[src/rtl/hsid_x_obi_rr_arbiter.sv]
// hsid_x_obi_rr_arbiter: round-robin OBI arbiter; clk/rst, req_i/rsp_o upstream, mem_req_o/mem_rsp_i downstream, outstanding_o, err_o
package hsid_x_obi_inf_pkg;
  typedef struct packed {
    logic        req;
    logic        we;
    logic [3:0]  be;
    logic [31:0] addr;
    logic [31:0] wdata;
  } obi_req_t;
  typedef struct packed {
    logic        gnt;
    logic        rvalid;
    logic [31:0] rdata;
  } obi_resp_t;
endpackage

module hsid_x_obi_rr_arbiter
  import hsid_x_obi_inf_pkg::*;
#(
  parameter int NUM_REQ = 2,
  parameter int MAX_OUTSTANDING = 4,
  localparam int IDX_W = $clog2(NUM_REQ),
  localparam int CNT_W = $clog2(MAX_OUTSTANDING) + 1,
  localparam int PTR_W = (MAX_OUTSTANDING > 1) ? $clog2(MAX_OUTSTANDING) : 1
) (
  input  logic             clk,
  input  logic             rst,
  input  obi_req_t         req_i [NUM_REQ],
  output obi_resp_t        rsp_o [NUM_REQ],
  output obi_req_t         mem_req_o,
  input  obi_resp_t        mem_rsp_i,
  output logic [CNT_W-1:0] outstanding_o,
  output logic             err_o
);
  typedef enum logic {IDLE, LOCKED} state_e;
  state_e state_q, state_d;
  logic [IDX_W-1:0] owner_q, owner_d, rr_q, rr_d, sel, cand, head;
  logic [IDX_W-1:0] fifo_q [MAX_OUTSTANDING];
  logic [PTR_W-1:0] wptr_q, rptr_q;
  logic [CNT_W-1:0] cnt_q;
  logic sel_vld, full, issue, hs, pop, err_q;
  function automatic logic [PTR_W-1:0] inc(input logic [PTR_W-1:0] p);
    return (p == PTR_W'(MAX_OUTSTANDING - 1)) ? '0 : p + 1'b1;
  endfunction
  // Scan downward so the candidate closest to the rr pointer is written last and wins.
  always_comb begin
    sel = rr_q;
    cand = '0;
    sel_vld = 1'b0;
    if (state_q == LOCKED) begin
      sel = owner_q;
      sel_vld = req_i[owner_q].req;
    end else begin
      for (int i = NUM_REQ - 1; i >= 0; i--) begin
        cand = IDX_W'((int'(rr_q) + i) % NUM_REQ);
        if (req_i[cand].req) begin
          sel = cand;
          sel_vld = 1'b1;
        end
      end
    end
  end
  assign full  = cnt_q == CNT_W'(MAX_OUTSTANDING);
  assign issue = sel_vld && !full;
  assign hs    = issue && mem_rsp_i.gnt;
  assign pop   = mem_rsp_i.rvalid && (cnt_q != '0);
  assign head  = fifo_q[rptr_q];
  always_comb begin
    mem_req_o = sel_vld ? req_i[sel] : '0;
    mem_req_o.req = issue;
  end
  always_comb begin
    for (int k = 0; k < NUM_REQ; k++) begin
      rsp_o[k].gnt    = hs && (sel == IDX_W'(k));
      rsp_o[k].rvalid = pop && (head == IDX_W'(k));
      rsp_o[k].rdata  = mem_rsp_i.rdata;
    end
  end
  // A full FIFO freezes arbitration; an owner dropping req releases the lock.
  always_comb begin
    state_d = state_q;
    owner_d = owner_q;
    rr_d = rr_q;
    if (issue) begin
      state_d = hs ? IDLE : LOCKED;
      owner_d = sel;
      if (hs) rr_d = (sel == IDX_W'(NUM_REQ - 1)) ? '0 : sel + 1'b1;
    end else if (!sel_vld) begin
      state_d = IDLE;
    end
  end
  always_ff @(posedge clk or posedge rst) begin
    if (rst) begin
      state_q <= IDLE;
      owner_q <= '0;
      rr_q <= '0;
      wptr_q <= '0;
      rptr_q <= '0;
      cnt_q <= '0;
      err_q <= 1'b0;
    end else begin
      state_q <= state_d;
      owner_q <= owner_d;
      rr_q <= rr_d;
      if (hs) wptr_q <= inc(wptr_q);
      if (pop) rptr_q <= inc(rptr_q);
      cnt_q <= cnt_q + CNT_W'(hs) - CNT_W'(pop);
      if (mem_rsp_i.rvalid && cnt_q == '0) err_q <= 1'b1;
    end
  end
  always_ff @(posedge clk) begin
    if (hs) fifo_q[wptr_q] <= sel;
  end
  assign outstanding_o = cnt_q;
  assign err_o = err_q;
endmodule

[config.mk]
export PLATFORM = asap7
export DESIGN_NAME = hsid_x_obi_rr_arbiter
export DESIGN_NICKNAME = d
export VERILOG_FILES = /design/src/rtl/hsid_x_obi_rr_arbiter.sv
export SDC_FILE = /design/constraint.sdc
export NUM_CORES = 1
export LEC_CHECK = 0
export ABC_AREA = 0
export BUFFER_PORTS_ARGS = -buffer_cell BUFx2_ASAP7_75t_R
export CORE_ASPECT_RATIO = 1.75
export CORE_UTILIZATION = 38
export CORNER = BC
export CTS_BUF_LIST = BUFx4_ASAP7_75t_R BUFx8_ASAP7_75t_R BUFx16f_ASAP7_75t_R
export DETAILED_ROUTE_END_ITERATION = 8
export GPL_ROUTABILITY_DRIVEN = 1
export PLACE_DENSITY = 0.83
export SLEW_MARGIN = 40
export SYNTH_ARGS = -nofsm -noshare
export SYNTH_HDL_FRONTEND = slang
export SYNTH_SLANG_ARGS = --single-unit
[constraint.sdc]
# times in ps, capacitances in fF
create_clock -name clk -period 329 [get_ports clk]
set_input_delay 65.8 -clock clk [delete_from_list [all_inputs] [get_ports clk]]
set_output_delay 65.8 -clock clk [all_outputs]
set_load 2 [all_outputs]
[asap7_excerpts/config.mk]
# Some lines of asap7/config.mk
# A value set with ?= is a default, which the design's own settings replace.
export DONT_USE_CELLS          = *x1p*_ASAP7* *xp*_ASAP7*
export DONT_USE_CELLS          += SDF* ICG*
export IO_PLACER_H             ?= M4
export IO_PLACER_V             ?= M5
export PLACE_DENSITY ?= 0.60
export MIN_ROUTING_LAYER       ?= M2
export MIN_CLK_ROUTING_LAYER   ?= M4
export MAX_ROUTING_LAYER       ?= M7
[asap7_excerpts/tech.lef]
# Some lines of asap7/lef/asap7_tech_1x_201209.lef
LAYER M2
  TYPE ROUTING ;
  DIRECTION HORIZONTAL ;
  WIDTH 0.018 ;
  PITCH 0.045 0.036 ;
END M2
LAYER M3
  TYPE ROUTING ;
  DIRECTION VERTICAL ;
  PITCH 0.036 ;
  WIDTH 0.018 ;
END M3
LAYER M4
  TYPE ROUTING ;
  DIRECTION HORIZONTAL ;
  PITCH 0.048 ;
  WIDTH 0.024 ;
END M4
LAYER M5
  TYPE ROUTING ;
  DIRECTION VERTICAL ;
  PITCH 0.048 ;
  WIDTH 0.024 ;
END M5
LAYER M6
  TYPE ROUTING ;
  DIRECTION HORIZONTAL ;
  PITCH 0.064 ;
  WIDTH 0.032 ;
END M6
LAYER M7
  TYPE ROUTING ;
  DIRECTION VERTICAL ;
  PITCH 0.064 ;
  WIDTH 0.032 ;
  TYPE ROUTING ;
  DIRECTION VERTICAL ;
END M7
# Some lines of asap7/lef/asap7sc7p5t_28_R_1x_220121a.lef
SITE asap7sc7p5t
  CLASS CORE ;
  SIZE 0.054 BY 0.270 ;
END asap7sc7p5t
[asap7_excerpts/setRC.tcl]
# Some lines of asap7/setRC.tcl
# kohm/um and fF/um, for estimates until the routed wires are extracted.
set_layer_rc -layer M2 -resistance 4.62311E-02 -capacitance 1.84542E-01
set_layer_rc -layer M3 -resistance 3.63251E-02 -capacitance 1.53955E-01
set_layer_rc -layer M4 -resistance 2.03083E-02 -capacitance 1.89434E-01
set_layer_rc -layer M5 -resistance 1.93005E-02 -capacitance 1.71593E-01
set_layer_rc -layer M6 -resistance 1.18619E-02 -capacitance 1.76146E-01
set_layer_rc -layer M7 -resistance 1.25311E-02 -capacitance 1.47030E-01
set_wire_rc -signal -resistance 3.23151E-02 -capacitance 1.73323E-01
set_wire_rc -clock -resistance 5.13971E-02 -capacitance 1.44549E-01
[asap7_excerpts/cells.lib]
/* Excerpt of the cell library that the flow read, with its values unchanged. It holds, for a
   selection of cell families, the type with the most instances after synthesis (run 1). It also
   covers part of the worst setup path after synthesis (run 1). Some of that path's arcs have their
   delay table, with only the index points near the path's slews and loads. Where several tables fit
   an arc's edges, the slowest sets its delay; tables that set no delay on this path are left out.
   All files have the units and conditions of the first. Everything else is left out. */
/* asap7/lib/NLDM/asap7sc7p5t_AO_RVT_FF_nldm_211120.lib.gz */
library (asap7sc7p5t_AO_RVT_FF_nldm_211120) {
  delay_model : table_lookup;
  capacitive_load_unit (1,ff);
  leakage_power_unit : "1pW";
  time_unit : "1ps";
  voltage_unit : "1V";
  input_threshold_pct_fall : 50;
  input_threshold_pct_rise : 50;
  nom_temperature : 0;
  nom_voltage : 0.77;
  output_threshold_pct_fall : 50;
  output_threshold_pct_rise : 50;
  slew_lower_threshold_pct_fall : 10;
  slew_lower_threshold_pct_rise : 10;
  slew_upper_threshold_pct_fall : 90;
  slew_upper_threshold_pct_rise : 90;
  operating_conditions (PVT_0P77V_0C) {
    process : 1;
    temperature : 0;
    voltage : 0.77;
  }
  lu_table_template (delay_template_7x7_x1) {
    variable_1 : input_net_transition;
    variable_2 : total_output_net_capacitance;
  }
  cell (AO211x2_ASAP7_75t_R) {
    area : 0.23328;
    pin (Y) {
      direction : output;
      function : "(A1 * A2) + (B) + (C)";
      timing () {
        related_pin : "B";
        timing_sense : positive_unate;
        timing_type : combinational;
        when : "(A1 * !A2 * !C)";
        cell_rise (delay_template_7x7_x1) {
          index_1 ("5, 10");
          index_2 ("2.88, 5.76, 11.52");
          values ( \
            "19.9126, 24.2706, 32.1995", \
            "21.3153, 25.663, 33.5975" \
          );
        }
      }
    }
    pin (A1) {
      direction : input;
      capacitance : 0.99904;
      rise_capacitance : 0.983469;
      fall_capacitance : 0.99904;
    }
    pin (A2) {
      direction : input;
      capacitance : 0.946684;
      rise_capacitance : 0.937693;
      fall_capacitance : 0.946684;
    }
    pin (B) {
      direction : input;
      capacitance : 0.903784;
      rise_capacitance : 0.888468;
      fall_capacitance : 0.903784;
    }
    pin (C) {
      direction : input;
      capacitance : 0.944065;
      rise_capacitance : 0.944065;
      fall_capacitance : 0.942056;
    }
  }
}
/* asap7/lib/NLDM/asap7sc7p5t_INVBUF_RVT_FF_nldm_220122.lib.gz */
library (asap7sc7p5t_INVBUF_RVT_FF_nldm_211120) {
  lu_table_template (delay_template_7x7_x1) {
    variable_1 : input_net_transition;
    variable_2 : total_output_net_capacitance;
  }
  cell (BUFx12f_ASAP7_75t_R) {
    area : 0.26244;
    pin (Y) {
      direction : output;
      function : "A";
      timing () {
        related_pin : "A";
        timing_sense : positive_unate;
        timing_type : combinational;
        cell_rise (delay_template_7x7_x1) {
          index_1 ("20, 40");
          index_2 ("11.52, 23.04");
          values ( \
            "17.655, 20.8807", \
            "21.0962, 24.3763" \
          );
        }
      }
    }
    pin (A) {
      direction : input;
      capacitance : 2.60175;
      rise_capacitance : 2.60175;
      fall_capacitance : 2.59691;
    }
  }
  cell (BUFx2_ASAP7_75t_R) {
    area : 0.0729;
    leakage_power () {
      value : 86.9786;
    }
    pin (Y) {
      direction : output;
      function : "A";
    }
    pin (A) {
      direction : input;
      capacitance : 0.577042;
      rise_capacitance : 0.577042;
      fall_capacitance : 0.576706;
    }
  }
  cell (BUFx6f_ASAP7_75t_R) {
    area : 0.1458;
    pin (Y) {
      direction : output;
      function : "A";
      timing () {
        related_pin : "A";
        timing_sense : positive_unate;
        timing_type : combinational;
        cell_rise (delay_template_7x7_x1) {
          index_1 ("10, 20");
          index_2 ("2.88, 5.76, 11.52, 23.04");
          values ( \
            "12.7552, 14.4453, 17.3573, 22.7503", \
            "15.2904, 17.0001, 19.9247, 25.3504" \
          );
        }
      }
    }
    pin (A) {
      direction : input;
      capacitance : 1.33316;
      rise_capacitance : 1.33316;
      fall_capacitance : 1.32962;
    }
  }
  cell (INVx1_ASAP7_75t_R) {
    area : 0.04374;
    leakage_power () {
      value : 32.6162;
    }
    pin (Y) {
      direction : output;
      function : "!A";
    }
    pin (A) {
      direction : input;
      capacitance : 0.683716;
      rise_capacitance : 0.683678;
      fall_capacitance : 0.683716;
    }
  }
}
/* asap7/lib/NLDM/asap7sc7p5t_OA_RVT_FF_nldm_211120.lib.gz */
library (asap7sc7p5t_OA_RVT_FF_nldm_211120) {
  lu_table_template (delay_template_7x7_x1) {
    variable_1 : input_net_transition;
    variable_2 : total_output_net_capacitance;
  }
  cell (OA21x2_ASAP7_75t_R) {
    area : 0.10206;
    pin (Y) {
      direction : output;
      function : "(A1 * B) + (A2 * B)";
      timing () {
        related_pin : "B";
        timing_sense : positive_unate;
        timing_type : combinational;
        when : "(A1 * !A2)";
        cell_rise (delay_template_7x7_x1) {
          index_1 ("10, 20");
          index_2 ("2.88, 5.76, 11.52");
          values ( \
            "19.688, 24.067, 32.0298", \
            "21.4773, 25.8598, 33.8223" \
          );
        }
      }
    }
    pin (A1) {
      direction : input;
      capacitance : 0.618357;
      rise_capacitance : 0.61012;
      fall_capacitance : 0.618357;
    }
    pin (A2) {
      direction : input;
      capacitance : 0.64849;
      rise_capacitance : 0.64849;
      fall_capacitance : 0.648421;
    }
    pin (B) {
      direction : input;
      capacitance : 0.636321;
      rise_capacitance : 0.636321;
      fall_capacitance : 0.629252;
    }
  }
}
/* asap7/lib/NLDM/asap7sc7p5t_SIMPLE_RVT_FF_nldm_211120.lib.gz */
library (asap7sc7p5t_SIMPLE_RVT_FF_nldm_250407) {
  lu_table_template (delay_template_7x7) {
    variable_1 : input_net_transition;
    variable_2 : total_output_net_capacitance;
  }
  cell (AND2x2_ASAP7_75t_R) {
    area : 0.08748;
    pin (Y) {
      direction : output;
      function : "(A * B)";
      timing () {
        related_pin : "B";
        timing_sense : positive_unate;
        timing_type : combinational;
        cell_rise (delay_template_7x7) {
          index_1 ("5, 10");
          index_2 ("1.44, 2.88");
          values ( \
            "14.5526, 17.064", \
            "16.0074, 18.5079" \
          );
        }
      }
    }
    pin (A) {
      direction : input;
      capacitance : 0.565527;
      rise_capacitance : 0.565527;
      fall_capacitance : 0.554236;
    }
    pin (B) {
      direction : input;
      capacitance : 0.577011;
      rise_capacitance : 0.576139;
      fall_capacitance : 0.577011;
    }
  }
  cell (AND3x1_ASAP7_75t_R) {
    area : 0.08748;
    cell_leakage_power : 64.4823;
    leakage_power () {
      value : 64.4823;
    }
    pin (Y) {
      direction : output;
      function : "(A * B * C)";
      timing () {
        related_pin : "B";
        timing_sense : positive_unate;
        timing_type : combinational;
        cell_rise (delay_template_7x7) {
          index_1 ("5, 10");
          index_2 ("0.72, 1.44");
          values ( \
            "16.7725, 19.377", \
            "17.7186, 20.3156" \
          );
        }
      }
    }
    pin (A) {
      direction : input;
      capacitance : 0.653322;
      rise_capacitance : 0.652422;
      fall_capacitance : 0.653322;
    }
    pin (B) {
      direction : input;
      capacitance : 0.612447;
      rise_capacitance : 0.612447;
      fall_capacitance : 0.601276;
    }
    pin (C) {
      direction : input;
      capacitance : 0.645417;
      rise_capacitance : 0.645417;
      fall_capacitance : 0.633478;
    }
  }
  cell (OR2x2_ASAP7_75t_R) {
    area : 0.08748;
    cell_leakage_power : 106.799;
    leakage_power () {
      value : 106.799;
    }
    pin (Y) {
      direction : output;
      function : "(A) + (B)";
      timing () {
        related_pin : "A";
        timing_sense : positive_unate;
        timing_type : combinational;
        cell_rise (delay_template_7x7) {
          index_1 ("5, 10");
          index_2 ("1.44, 2.88");
          values ( \
            "14.2837, 16.639", \
            "15.8444, 18.1936" \
          );
        }
      }
    }
    pin (A) {
      direction : input;
      capacitance : 0.574119;
      rise_capacitance : 0.561511;
      fall_capacitance : 0.574119;
    }
    pin (B) {
      direction : input;
      capacitance : 0.572042;
      rise_capacitance : 0.572042;
      fall_capacitance : 0.571471;
    }
  }
}
/* asap7/lib/NLDM/asap7sc7p5t_SEQ_RVT_FF_nldm_220123.lib */
library (asap7sc7p5t_SEQ_RVT_FF_nldm_220123) {
  cell (DFFASRHQNx1_ASAP7_75t_R) {
    area : 0.37908;
    leakage_power () {
      value : 190.671;
    }
    pin (QN) {
      direction : output;
      function : "IQN";
    }
    pin (CLK) {
      direction : input;
      capacitance : 0.503152;
      rise_capacitance : 0.503152;
      fall_capacitance : 0.502958;
    }
    pin (D) {
      direction : input;
      capacitance : 0.623429;
      rise_capacitance : 0.623429;
      fall_capacitance : 0.620511;
    }
    pin (RESETN) {
      direction : input;
      capacitance : 0.802909;
      rise_capacitance : 0.802909;
      fall_capacitance : 0.800303;
    }
    pin (SETN) {
      direction : input;
      capacitance : 1.16446;
      rise_capacitance : 1.16211;
      fall_capacitance : 1.16446;
    }
    ff (IQN,IQNN) {
      clear : "!SETN";
      clocked_on : "CLK";
      next_state : "!D";
      preset : "!RESETN";
    }
  }
}
# Cells and area after synthesis (run 1), for the excerpt's cell types
synth_cell_usage:
  columns: ["lib_cell", "count", "total_area_um2"]
  rows:
  - ["AND3x1", 142, 12.422]
  - ["BUFx2", 84, 6.124]
  - ["OR2x2", 72, 6.299]
  - ["INVx1", 15, 0.656]
  - ["DFFASRHQNx1", 11, 4.170]
  - ["BUFx6f", 9, 1.312]
  - ["AND2x2", 6, 0.525]
  - ["OA21x2", 4, 0.408]
  - ["BUFx12f", 1, 0.262]
  - ["AO211x2", 1, 0.233]
  - ["other types (15)", 46, 5.876]
  - ["total", 391, 38.287]

# Worst setup path after synthesis (run 1), arc by arc
# OpenSTA, ideal clock, no wires.
synth_launch:
  kind: "input-to-output"
  input_arrival_ps: 65.8
synth_path_arcs:
  columns: ["lib_cell", "arc", "edge_in_out", "input_transition_ps", "fanout", "load_fF", "arc_delay_ps"]
  rows:
  - ["AND2x2", "B to Y", "rise to rise", 0.0, 1, 0.89, 12.1]
  - ["AO211x2", "B to Y", "rise to rise", 7.4, 4, 2.94, 20.7]
  - ["OA21x2", "B to Y", "rise to rise", 14.0, 6, 5.49, 24.4]
  - ["BUFx12f", "A to Y", "rise to rise", 20.4, 10, 12.56, 18.0]
  - ["BUFx6f", "A to Y", "rise to rise", 11.3, 10, 6.12, 15.0]
  - ["AND3x1", "B to Y", "rise to rise", 9.5, 1, 0.56, 17.1]
  - ["OR2x2", "A to Y", "rise to rise", 8.4, 1, 2.00, 16.3]
synth_capture:
  arrival_ps: 189.3
  t_required_ps: 263.2
  path_slack_ps: 73.9

==> results of run 1 <==
worst max-delay path, stage by stage (launching register included):
cell and delay [ps]:
DFFASRHQNx1 49, AND2x2 18, AO211x2 21, OA21x2 20, BUFx6f 24, AND3x1 28, OR2x2 15, BUFx2 14
through the flow:
stage,instances,setup slack [ps],power (W)
after global routing,634,6.239,0.001326
after global placement,628,29.77,0.001215
after floorplan,401,73.93,0.001031
after detailed placement,628,26.46,0.001227
final,634,9.022,0.001277
after CTS,632,9.953,0.001276
final cells by class:
| class | count | share of cell area |
|---|---|---|
| Multi-Input combinational cell | 264 | 0.4780 |
| Timing Repair Buffer | 229 | 0.3330 |
| Sequential cell | 15 | 0.1046 |
| Tap cell | 96 | 0.05489 |
| Inverter | 15 | 0.01286 |
| Tie cell | 11 | 0.009434 |
| Clock buffer | 3 | 0.006003 |
| Clock inverter | 1 | 0.001144 |
worst max-delay path by stage:
stage / to / slack, ps / cells past startpoint
finish: mem_req_o[32] / 9 / 7
detailed placement: mem_req_o[1] / 26 / 8
global route: mem_req_o[55] / 6 / 7
CTS: mem_req_o[1] / 10 / 7
floorplan: mem_req_o[26] / 74 / 7
global placement: mem_req_o[63] / 30 / 8
layout by cell type (no fill, tap or decap):
cell         Yosys  final
BUFx2           84    221
AOI22x1          1      1
OA211x2          1      1
OAI21x1          1      1
BUFx3            2      5
OR4x1            3      3
AND3x1         142    142
BUFx4            0      3
BUFx6f           9      3
AO22x1           1      1
XNOR2x2          8      8
DFFASRHQNx1     11     11
AO211x2          1      1
INVx1           15     15
AND2x2           6      6
AOI211x1         1      1
AOI21x1          3      3
OR2x2           72     72
NAND2x1          8      8
NOR2x1           3      3
TIEHIx1          1     11
FAx1             1      1
DFFHQNx1         4      4
OA21x2           4      4
AO21x1           8      8
INVx2            0      1
kinds of logic (layout without fill, tap and decap cells):
kind of cell             after synthesis  count (layout)  share of synthesized area
flip-flops                            15              15                     0.1394
other                                  1              11                   0.001142
adder cells (fa/ha/maj)                1               1                   0.005331
buffers and inverters                111             248                     0.2228
AND/OR/NAND/NOR                      234             234                     0.5358
XOR/XNOR                               8               8                    0.03351
AO/OA/AOI/OAI                         21              21                    0.06207
metal layers:
layer  vias to the layer above  wire, um  GRT usage
M3                         309       488     0.1707
M2                        1798       331     0.1624
M7                           -         0          0
M1                        1515         -          -
M4                         181       176    0.03707
M6                           0         3   0.003214
M5                          21       145    0.06506
power by group through the flow:
stage,combinational [W],clock (W),sequential (W)
2_1_floorplan,0.000871,0,0.000160
3_3_place_gp,0.00105,0,0.000169
3_5_place_dp,0.00106,0,0.000170
4_1_cts,0.00106,0.0000464,0.000168
5_1_grt,0.00111,0.0000481,0.000169
6_report,0.00106,0.0000456,0.000166
registers in the layout, summed over array words and instances (netlist names):
name and cells:
wptr_q 2, outstanding_o 3, owner_q 1, err_o 1
state_q 1, fifo_q 4, rptr_q 2, rr_q 1
==> results.ini, run 1 <==
[pwr]
pwr-share-comb = 0.834
ir_drop_uv = 4478
switching_share = 0.4381
pwr-share-seq = 0.130
p_leak_nw = 33.95
powerDensity_nw_per_um2 = 25030
p_sw_w = 0.0005594
p_int_w = 0.0007173
p_clk_frac = 0.036

[yosys]
yosysMostFrequentCell = AND3x1
ys_seq_elements = 15
postSynthAreaPerCell_sq_um = 0.09792
synth_ff_type = DFFASRHQNx1
synth_area_leaders = AND3x1 32%, OR2x2 16%, BUFx2 16%
synth_top_cell_by_area = AND3x1
syn_inst = 391
async_reset_ff_frac = 0.7333
synth_top_area_share = 0.3244
yosysWarnings = 1
synth_commonest_cells = 142 x AND3x1, 84 x BUFx2, 72 x OR2x2, 15 x INVx1, 11 x DFFASRHQNx1
seq_area_frac_synth = 0.1394
ys_types = 25
syn_area_sq_um = 38.29

[worst_hold_path]
min_to = err_o$_DFFE_PP0P_
holdPathStages = 1
hold_path_class = reg -> reg
min_from = err_o$_DFFE_PP0P_

[final_layout]
synthToLayoutAreaGrowth_pct = 33.21
nets = 716
fill_cells = 538
register_area_sq_um = 5.336
final_area_sq_um = 51.00
final_util = 0.5205
multiInputGateArea_sq_um = 24.38
drive_gt1_frac = 0.6041
diodes = 0

[setup_path]
worstReg2RegEnd = outstanding_o[2]$_DFF_PP0_
crit_required_ps = 263
crit_type = reg -> out
worstPathMaxFanout = 81
crit_path_start_kind = register
critPathArrivalTime_ps = 254
rr_worst_depth = 8
critPathCaptureType = output port
reg2reg_slack_ps = 72
cp-startpoint = owner_q$_DFFE_PP0P_
reg2reg_from = outstanding_o[1]$_DFF_PP0_

[global_route]
grt_max_degree = 82
grt_pass1_wl_um = 1692
grt-ovfl-total = 0
grt_pass1_vias = 3625
grt_usage = 0.08862

[sta]
fin_crit_ps = 320.0
clock_skew_ps = 1.940
timing.fmax_ghz = 3.125
whs_ps = 38.43
setup-violations-final = 0
hold_viol = 0
relSlewSlack = 0.6753
max_slew.worst_pin.slew_ps = 103.9
final_max_slew_viol_count = 0
rsz0062_at_grt = no
tns_ps = 0
finalCritPeriodShare = 0.9726

[place]
dpl.hpwl_um = 954
port-buffer-count = 221
placed_area_sq_um = 50.46
gp_congestion = 0.5511

[detailed_routing]
ant_nets = 0
viasPerCell = 6.032
first_pass_iters = 4
wl_per_cell_um = 1.808
drt_iter0_drc = 90
finalWirelength_um = 1146
drcViolationCount = 0
vias = 3824

[floorplanning]
die_area_sq_um = 146.5
io_pins = 318
core_sq_um = 97.98
rows = 48
fp.dieW_um = 9.587
die_y_um = 15.28
initial_core_util = 0.3908

[clock_tree]
cts_buffers = 3
cts-hold-fix-buffers = 0
clk_latency_ps = 37
clock-root-buffer = BUFx4
htreeDepth = 1
cts_resized = 0
cts_buffer_depth = 2
cts_setup_buffers = 0
path_clk_slew_ps = 14
cts_tree = done
cts_sinks = 15

[job]
drv_cap = 0

[status]
status = finished, final reports clean

(Power assumes the default switching activity.)
==> inputs of run 2 (changes only) <==
Settings changed: CORE_UTILIZATION 38 to 35, PLACE_DENSITY 0.83 to 0.78.
==> run 2 against run 1 <==
  * Setup slack gained 0.63 ps
  * Maximum frequency grew 0.20%
  * First-iteration DRC count grew 67%
  * Clock skew shrank 0.18 ps
  * Critical endpoint is now mem_req_o[46]
==> results.ini, run 2 (synthesis gave the netlist of run 1 again) <==
[pwr]
pwr-share-seq = 0.130  ; about the same
powerDensity_nw_per_um2 = 25230  ; +0.80%
p_clk_frac = 0.039  ; +0.003
p_leak_nw = 34.29  ; +1.0%
p_int_w = 0.0007340  ; +2.3%
pwr-share-comb = 0.831  ; -0.003
p_sw_w = 0.0005631  ; +0.67%
switching_share = 0.4341  ; -0.004025
finalPower_w = 0.001297  ; +1.6%
ir_drop_uv = 5328  ; +19%

[clock_tree]
cts_setup_buffers = 0  ; unchanged
clk_latency_ps = 37  ; about the same
cts_sinks = 15  ; unchanged
htreeDepth = 1  ; unchanged
cts_buffers = 3  ; unchanged
cts-hold-fix-buffers = 0  ; unchanged
cts_buffer_depth = 2  ; unchanged
cts_tree = done
clock-root-buffer = BUFx4
path_clk_slew_ps = 14  ; about the same
cts_resized = 0  ; unchanged

[detailed_routing]
drcViolationCount = 0  ; unchanged
drt_iter0_drc = 150  ; +67%
ant_nets = 0  ; unchanged
viasPerCell = 6.047  ; +0.26%
vias = 3858  ; +0.89%
first_pass_iters = 3  ; -1
finalWirelength_um = 1189  ; +3.8%
wl_per_cell_um = 1.864  ; +3.1%

[worst_hold_path]
holdPathStages = 1  ; unchanged
hold_path_class = reg -> reg

[sta]
timing.fmax_ghz = 3.131  ; +0.20%
relSlewSlack = 0.6141  ; -0.06122
tns_ps = 0  ; unchanged
fin_crit_ps = 319.3  ; -0.6299 ps
max_slew.worst_pin.slew_ps = 123.5  ; +19.59 ps
setup-violations-final = 0  ; unchanged
final_max_slew_viol_count = 0  ; unchanged
hold_viol = 0  ; unchanged
finalCritPeriodShare = 0.9707  ; -0.001915
whs_ps = 38.32  ; -0.1092 ps
clock_skew_ps = 1.763  ; -0.1770 ps
rsz0062_at_grt = no

[final_layout]
layout_commonest_cell = BUFx2
final_cell_mix = 221 x BUFx2, 142 x AND3x1, 72 x OR2x2
drive_gt1_frac = 0.6059  ; +0.001859
nets = 716  ; unchanged
synthToLayoutAreaGrowth_pct = 34.27
final_area_sq_um = 51.41  ; +0.80%
fill_cells = 590  ; +9.7%
largest_register_ffs = 4  ; unchanged
diodes = 0  ; unchanged
largest-register = fifo_q

[setup_path]
worstPathMaxFanout = 51  ; -37%
critPathCaptureType = output port
worst-path-buf-inv = 2  ; unchanged
cp.depth = 7  ; unchanged
crit_path_start_kind = register
rr_worst_depth = 8  ; unchanged
crit_type = reg -> out
slowest_delay_ps = 56  ; +6 ps
path_delay_family = simple AND/OR/NAND/NOR gates
critPathArrivalTime_ps = 254  ; about the same
critPathSlowestCell = DFFASRHQNx1
crit_required_ps = 263  ; about the same
crit_path_cell_trace = AND2x2, AO211x2, OA21x2, BUFx6f, AND3x1, OR2x2, BUFx2

[global_route]
grt_pass1_wl_um = 1768  ; +4.5%
grt-ovfl-total = 0  ; unchanged
grt_usage = 0.08611  ; -0.002503
grt_max_degree = 62  ; -24%
grt_pass1_vias = 3732  ; +3.0%

[floorplanning]
rows = 50  ; +4.2%
initial_core_util = 0.3622  ; -0.02857
die_area_sq_um = 156.9  ; +7.1%
fp.dieW_um = 9.906  ; +3.3%
io_pins = 318  ; unchanged
core_sq_um = 105.7  ; +7.9%
die_y_um = 15.84  ; +3.7%

[status]
status = finished, final reports clean

[place]
placed_area_sq_um = 51.00  ; +1.1%
gp_congestion = 0.5845  ; +6.1%
port-buffer-count = 221  ; unchanged
dpl.hpwl_um = 998.4  ; +4.7%

[job]
drv_cap = 0  ; unchanged

[run 2: cell count changes in the layout (fill, tap and decap cells not counted), sizes merged]
| cell | delta |
|---|---|
| INV | -1 |
| BUF | +1 |
[run 2: layout make-up]
type                       instances  area, sq um  area share
multi-input combinational        264        24.39      0.4745
timing repair buffer             229        17.22      0.3349
sequential                        15        5.336      0.1038
tap                              100        2.916     0.05672
inverter                          15       0.6561     0.01276
tie                               11       0.4811    0.009359
clock buffer                       4       0.4082    0.007941
[run 2: worst paths after layout]
kind                                                  from  slack [ps]                         end
min in group asynchronous                              rst          42            rr_q$_DFFE_PP0P_
worst max register to register  outstanding_o[1]$_DFF_PP0_          71  outstanding_o[2]$_DFF_PP0_
worst min register to register           err_o$_DFFE_PP0P_          38           err_o$_DFFE_PP0P_
worst min-delay path                     err_o$_DFFE_PP0P_          38           err_o$_DFFE_PP0P_
worst max-delay path                   owner_q$_DFFE_PP0P_          10               mem_req_o[46]
max in group asynchronous                              rst         274       rptr_q[1]$_DFFE_PP0P_
[run 2: power groups by stage]
stage / logic [W] / clock network (W) / registers [W]
after global placement: 0.00107 / 0 / 0.000170
after global routing: 0.00112 / 0.0000531 / 0.000172
after floorplan: 0.000871 / 0 / 0.000160
after detailed placement: 0.00108 / 0 / 0.000171
after CTS: 0.00108 / 0.0000509 / 0.000169
final: 0.00108 / 0.0000507 / 0.000169
[run 2: per-stage QoR]
step | util | instances | setup WS, ps
global route | 0.4863 | 638 | 5.819
detailed placement | 0.4825 | 634 | 34.05
CTS | 0.4863 | 638 | 17.30
global placement | 0.4825 | 634 | 37.46
finish | 0.4863 | 638 | 9.652
floorplan | - | 401 | 73.93
[run 2: routing by layer]
layer / vias up / wire, um / track usage / share of wire
M7: - / 0 / 0 / 0
M6: 0 / 2 / 0.002066 / 0.0017
M3: 322 / 504 / 0.1670 / 0.42
M5: 21 / 165 / 0.06280 / 0.14
M1: 1515 / - / - / -
M2: 1806 / 380 / 0.1646 / 0.32
M4: 194 / 137 / 0.02877 / 0.12
[run 2: worst reg2reg max path: cells and delay by family, from the launching register on]
kind | cells | stage delay, ps
xor+xnor | 2 | 49
simple gates | 3 | 80
fa+ha+maj | 1 | 20
compound gates | 2 | 38
flops | 1 | 59
==> inputs of run 3 (changes only) <==
Settings changed: SETUP_SLACK_MARGIN set to 50.0.
==> run 3 against run 2 <==
  * Sequential share of layout area decreased by 0.48 points
  * Final area increased by 4.8%
  * First-iteration DRC count increased by 21%
  * Sequential power about the same
  * Sequential cell count unchanged
  * Clock-buffer cell count unchanged
  * Register-to-register slack improved by 14 ps
  * Cell count increased by 2.4%
==> results.ini, run 3 (synthesis gave the netlist of run 1 again) <==
[setup_path]
crit_required_ps = 263  ; about the same
crit_path_cell_trace = AND2x2, AO211x2, OA21x2, BUFx4f, BUFx12f, AND3x1, OR2x2, BUFx2
worst-path-buf-inv = 3  ; +1
crit_type = reg -> out
critPathArrivalTime_ps = 231  ; -22 ps
slowest_delay_ps = 47  ; -8 ps
crit_path_start_kind = register
critPathCaptureType = output port
path_delay_family = simple AND/OR/NAND/NOR gates
worstPathMaxFanout = 27  ; -47%
critPathSlowestCell = DFFASRHQNx1

[sta]
rsz0062_at_grt = yes
tns_ps = 0  ; unchanged
whs_ps = 38.53  ; +0.2081 ps
final_max_slew_viol_count = 0  ; unchanged
relSlewSlack = 0.7835  ; +0.1694
fin_crit_ps = 297.2  ; -22.13 ps
timing.fmax_ghz = 3.365  ; +7.4%
hold_viol = 0  ; unchanged
clock_skew_ps = 2.858  ; +1.095 ps
finalCritPeriodShare = 0.9034  ; -0.06727
max_slew.worst_pin.slew_ps = 69.28  ; -54.22 ps
setup-violations-final = 0  ; unchanged

[pwr]
powerDensity_nw_per_um2 = 25660  ; +1.7%
finalPower_w = 0.001383  ; +6.6%
ir_drop_uv = 4095  ; -23%
p_leak_nw = 36.87  ; +7.5%

[worst_hold_path]
hold_path_class = reg -> reg

[clock_tree]
htreeDepth = 1  ; unchanged
clock-root-buffer = BUFx4
clk_latency_ps = 38  ; about the same
cts-hold-fix-buffers = 0  ; unchanged
cts_sinks = 15  ; unchanged
cts_buffers = 3  ; unchanged
cts_buffer_depth = 2  ; unchanged
cts_tree = done
path_clk_slew_ps = 16  ; +2 ps

[global_route]
grt_usage = 0.09027  ; +0.004157
grt_max_degree = 62  ; unchanged
grt_pass1_vias = 3812  ; +2.1%
grt_pass1_wl_um = 1838  ; +4.0%
grt-ovfl-total = 0  ; unchanged

[floorplanning]
io_pins = 318  ; unchanged
core_sq_um = 105.7  ; unchanged
die_area_sq_um = 156.9  ; unchanged
initial_core_util = 0.3622  ; unchanged
fp.dieW_um = 9.906  ; unchanged
die_y_um = 15.84  ; unchanged
rows = 50  ; unchanged

[final_layout]
largest-register = fifo_q
nets = 731  ; +2.1%
largest_register_ffs = 4  ; unchanged
fill_cells = 584  ; -1.0%
diodes = 0  ; unchanged
synthToLayoutAreaGrowth_pct = 40.75
drive_gt1_frac = 0.6184  ; +0.01250
final_cell_mix = 221 x BUFx2, 142 x AND3x1, 72 x OR2x2
layout_commonest_cell = BUFx2
register_area_sq_um = 5.336  ; unchanged
multiInputGateArea_sq_um = 24.45  ; +0.24%

[detailed_routing]
finalWirelength_um = 1278  ; +7.5%
ant_nets = 0  ; unchanged
vias = 3978  ; +3.1%
wl_per_cell_um = 1.957  ; +5.0%
drt_iter0_drc = 181  ; +21%
drcViolationCount = 0  ; unchanged
viasPerCell = 6.092  ; +0.74%
first_pass_iters = 4  ; +1

[place]
gp_congestion = 0.5845  ; unchanged
dpl.hpwl_um = 998.4  ; unchanged
port-buffer-count = 221  ; unchanged

[status]
status = finished, final reports clean

[job]
drv_cap = 0  ; unchanged

-- run 3: cell types whose count changed in the layout (fill, tap and decap cells not counted) --
cell	delta
BUFx3	+6
BUFx12f	+5
BUFx4f	+3
BUFx12	+1
NAND2x1	-1
NAND2x2	+1
-- run 3: final timing paths --
path	startpoint	to	slack, ps	depth (start not counted)
min in group asynchronous	rst	rr_q$_DFFE_PP0P_	41	2
max	owner_q$_DFFE_PP0P_	mem_req_o[61]	32	8
max in group asynchronous	rst	rptr_q[0]$_DFFE_PP0P_	275	2
min	err_o$_DFFE_PP0P_	err_o$_DFFE_PP0P_	39	1
min reg2reg	err_o$_DFFE_PP0P_	err_o$_DFFE_PP0P_	39	1
max reg2reg	outstanding_o[1]$_DFF_PP0_	outstanding_o[2]$_DFF_PP0_	85	8
-- run 3: stage by stage --
step / util / setup slack, ps / instance area [sq um] / instances
5_1_grt: 0.5098 / 27.42 / 53.89 / 653
3_5_place_dp: 0.4825 / 34.05 / 51.00 / 634
3_3_place_gp: 0.4825 / 37.46 / 51.00 / 634
4_1_cts: 0.5007 / 37.25 / 52.93 / 647
6_report: 0.5098 / 31.78 / 53.89 / 653
2_1_floorplan: - / 73.93 / 38.72 / 401
-- run 3: layout make-up --
cell class	count	area share
Multi-Input combinational cell	264	0.4537
Inverter	15	0.01218
Tap cell	100	0.05411
Timing Repair Buffer	244	0.3644
Sequential cell	15	0.09903
Clock buffer	4	0.007576
Tie cell	11	0.008929
-- run 3: per-layer routing --
layer  wire (um)  GRT usage  vias to the layer above
M7             0          0                        -
M6             1   0.002066                        0
M5           166    0.06200                       17
M4           149    0.02696                      196
M3           568     0.1823                      339
M2           391     0.1702                     1881
M1             -          -                     1545
-- run 3: timing repair --
action / 4_1_cts / 5_1_grt
setup buffers: 5 / 3
setup endpoints to repair: 71 / 72
pin swaps: 1 / 2
resized for setup: 15 / 11
gates cloned: 4 / 3
-- run 3: power by group --
group | internal (W) | switching (W)
Clock | 0.0000290 | 0.0000226
Sequential | 0.000126 | 0.0000417
Combinational | 0.000641 | 0.000523
Total | 0.000795 | 0.000587
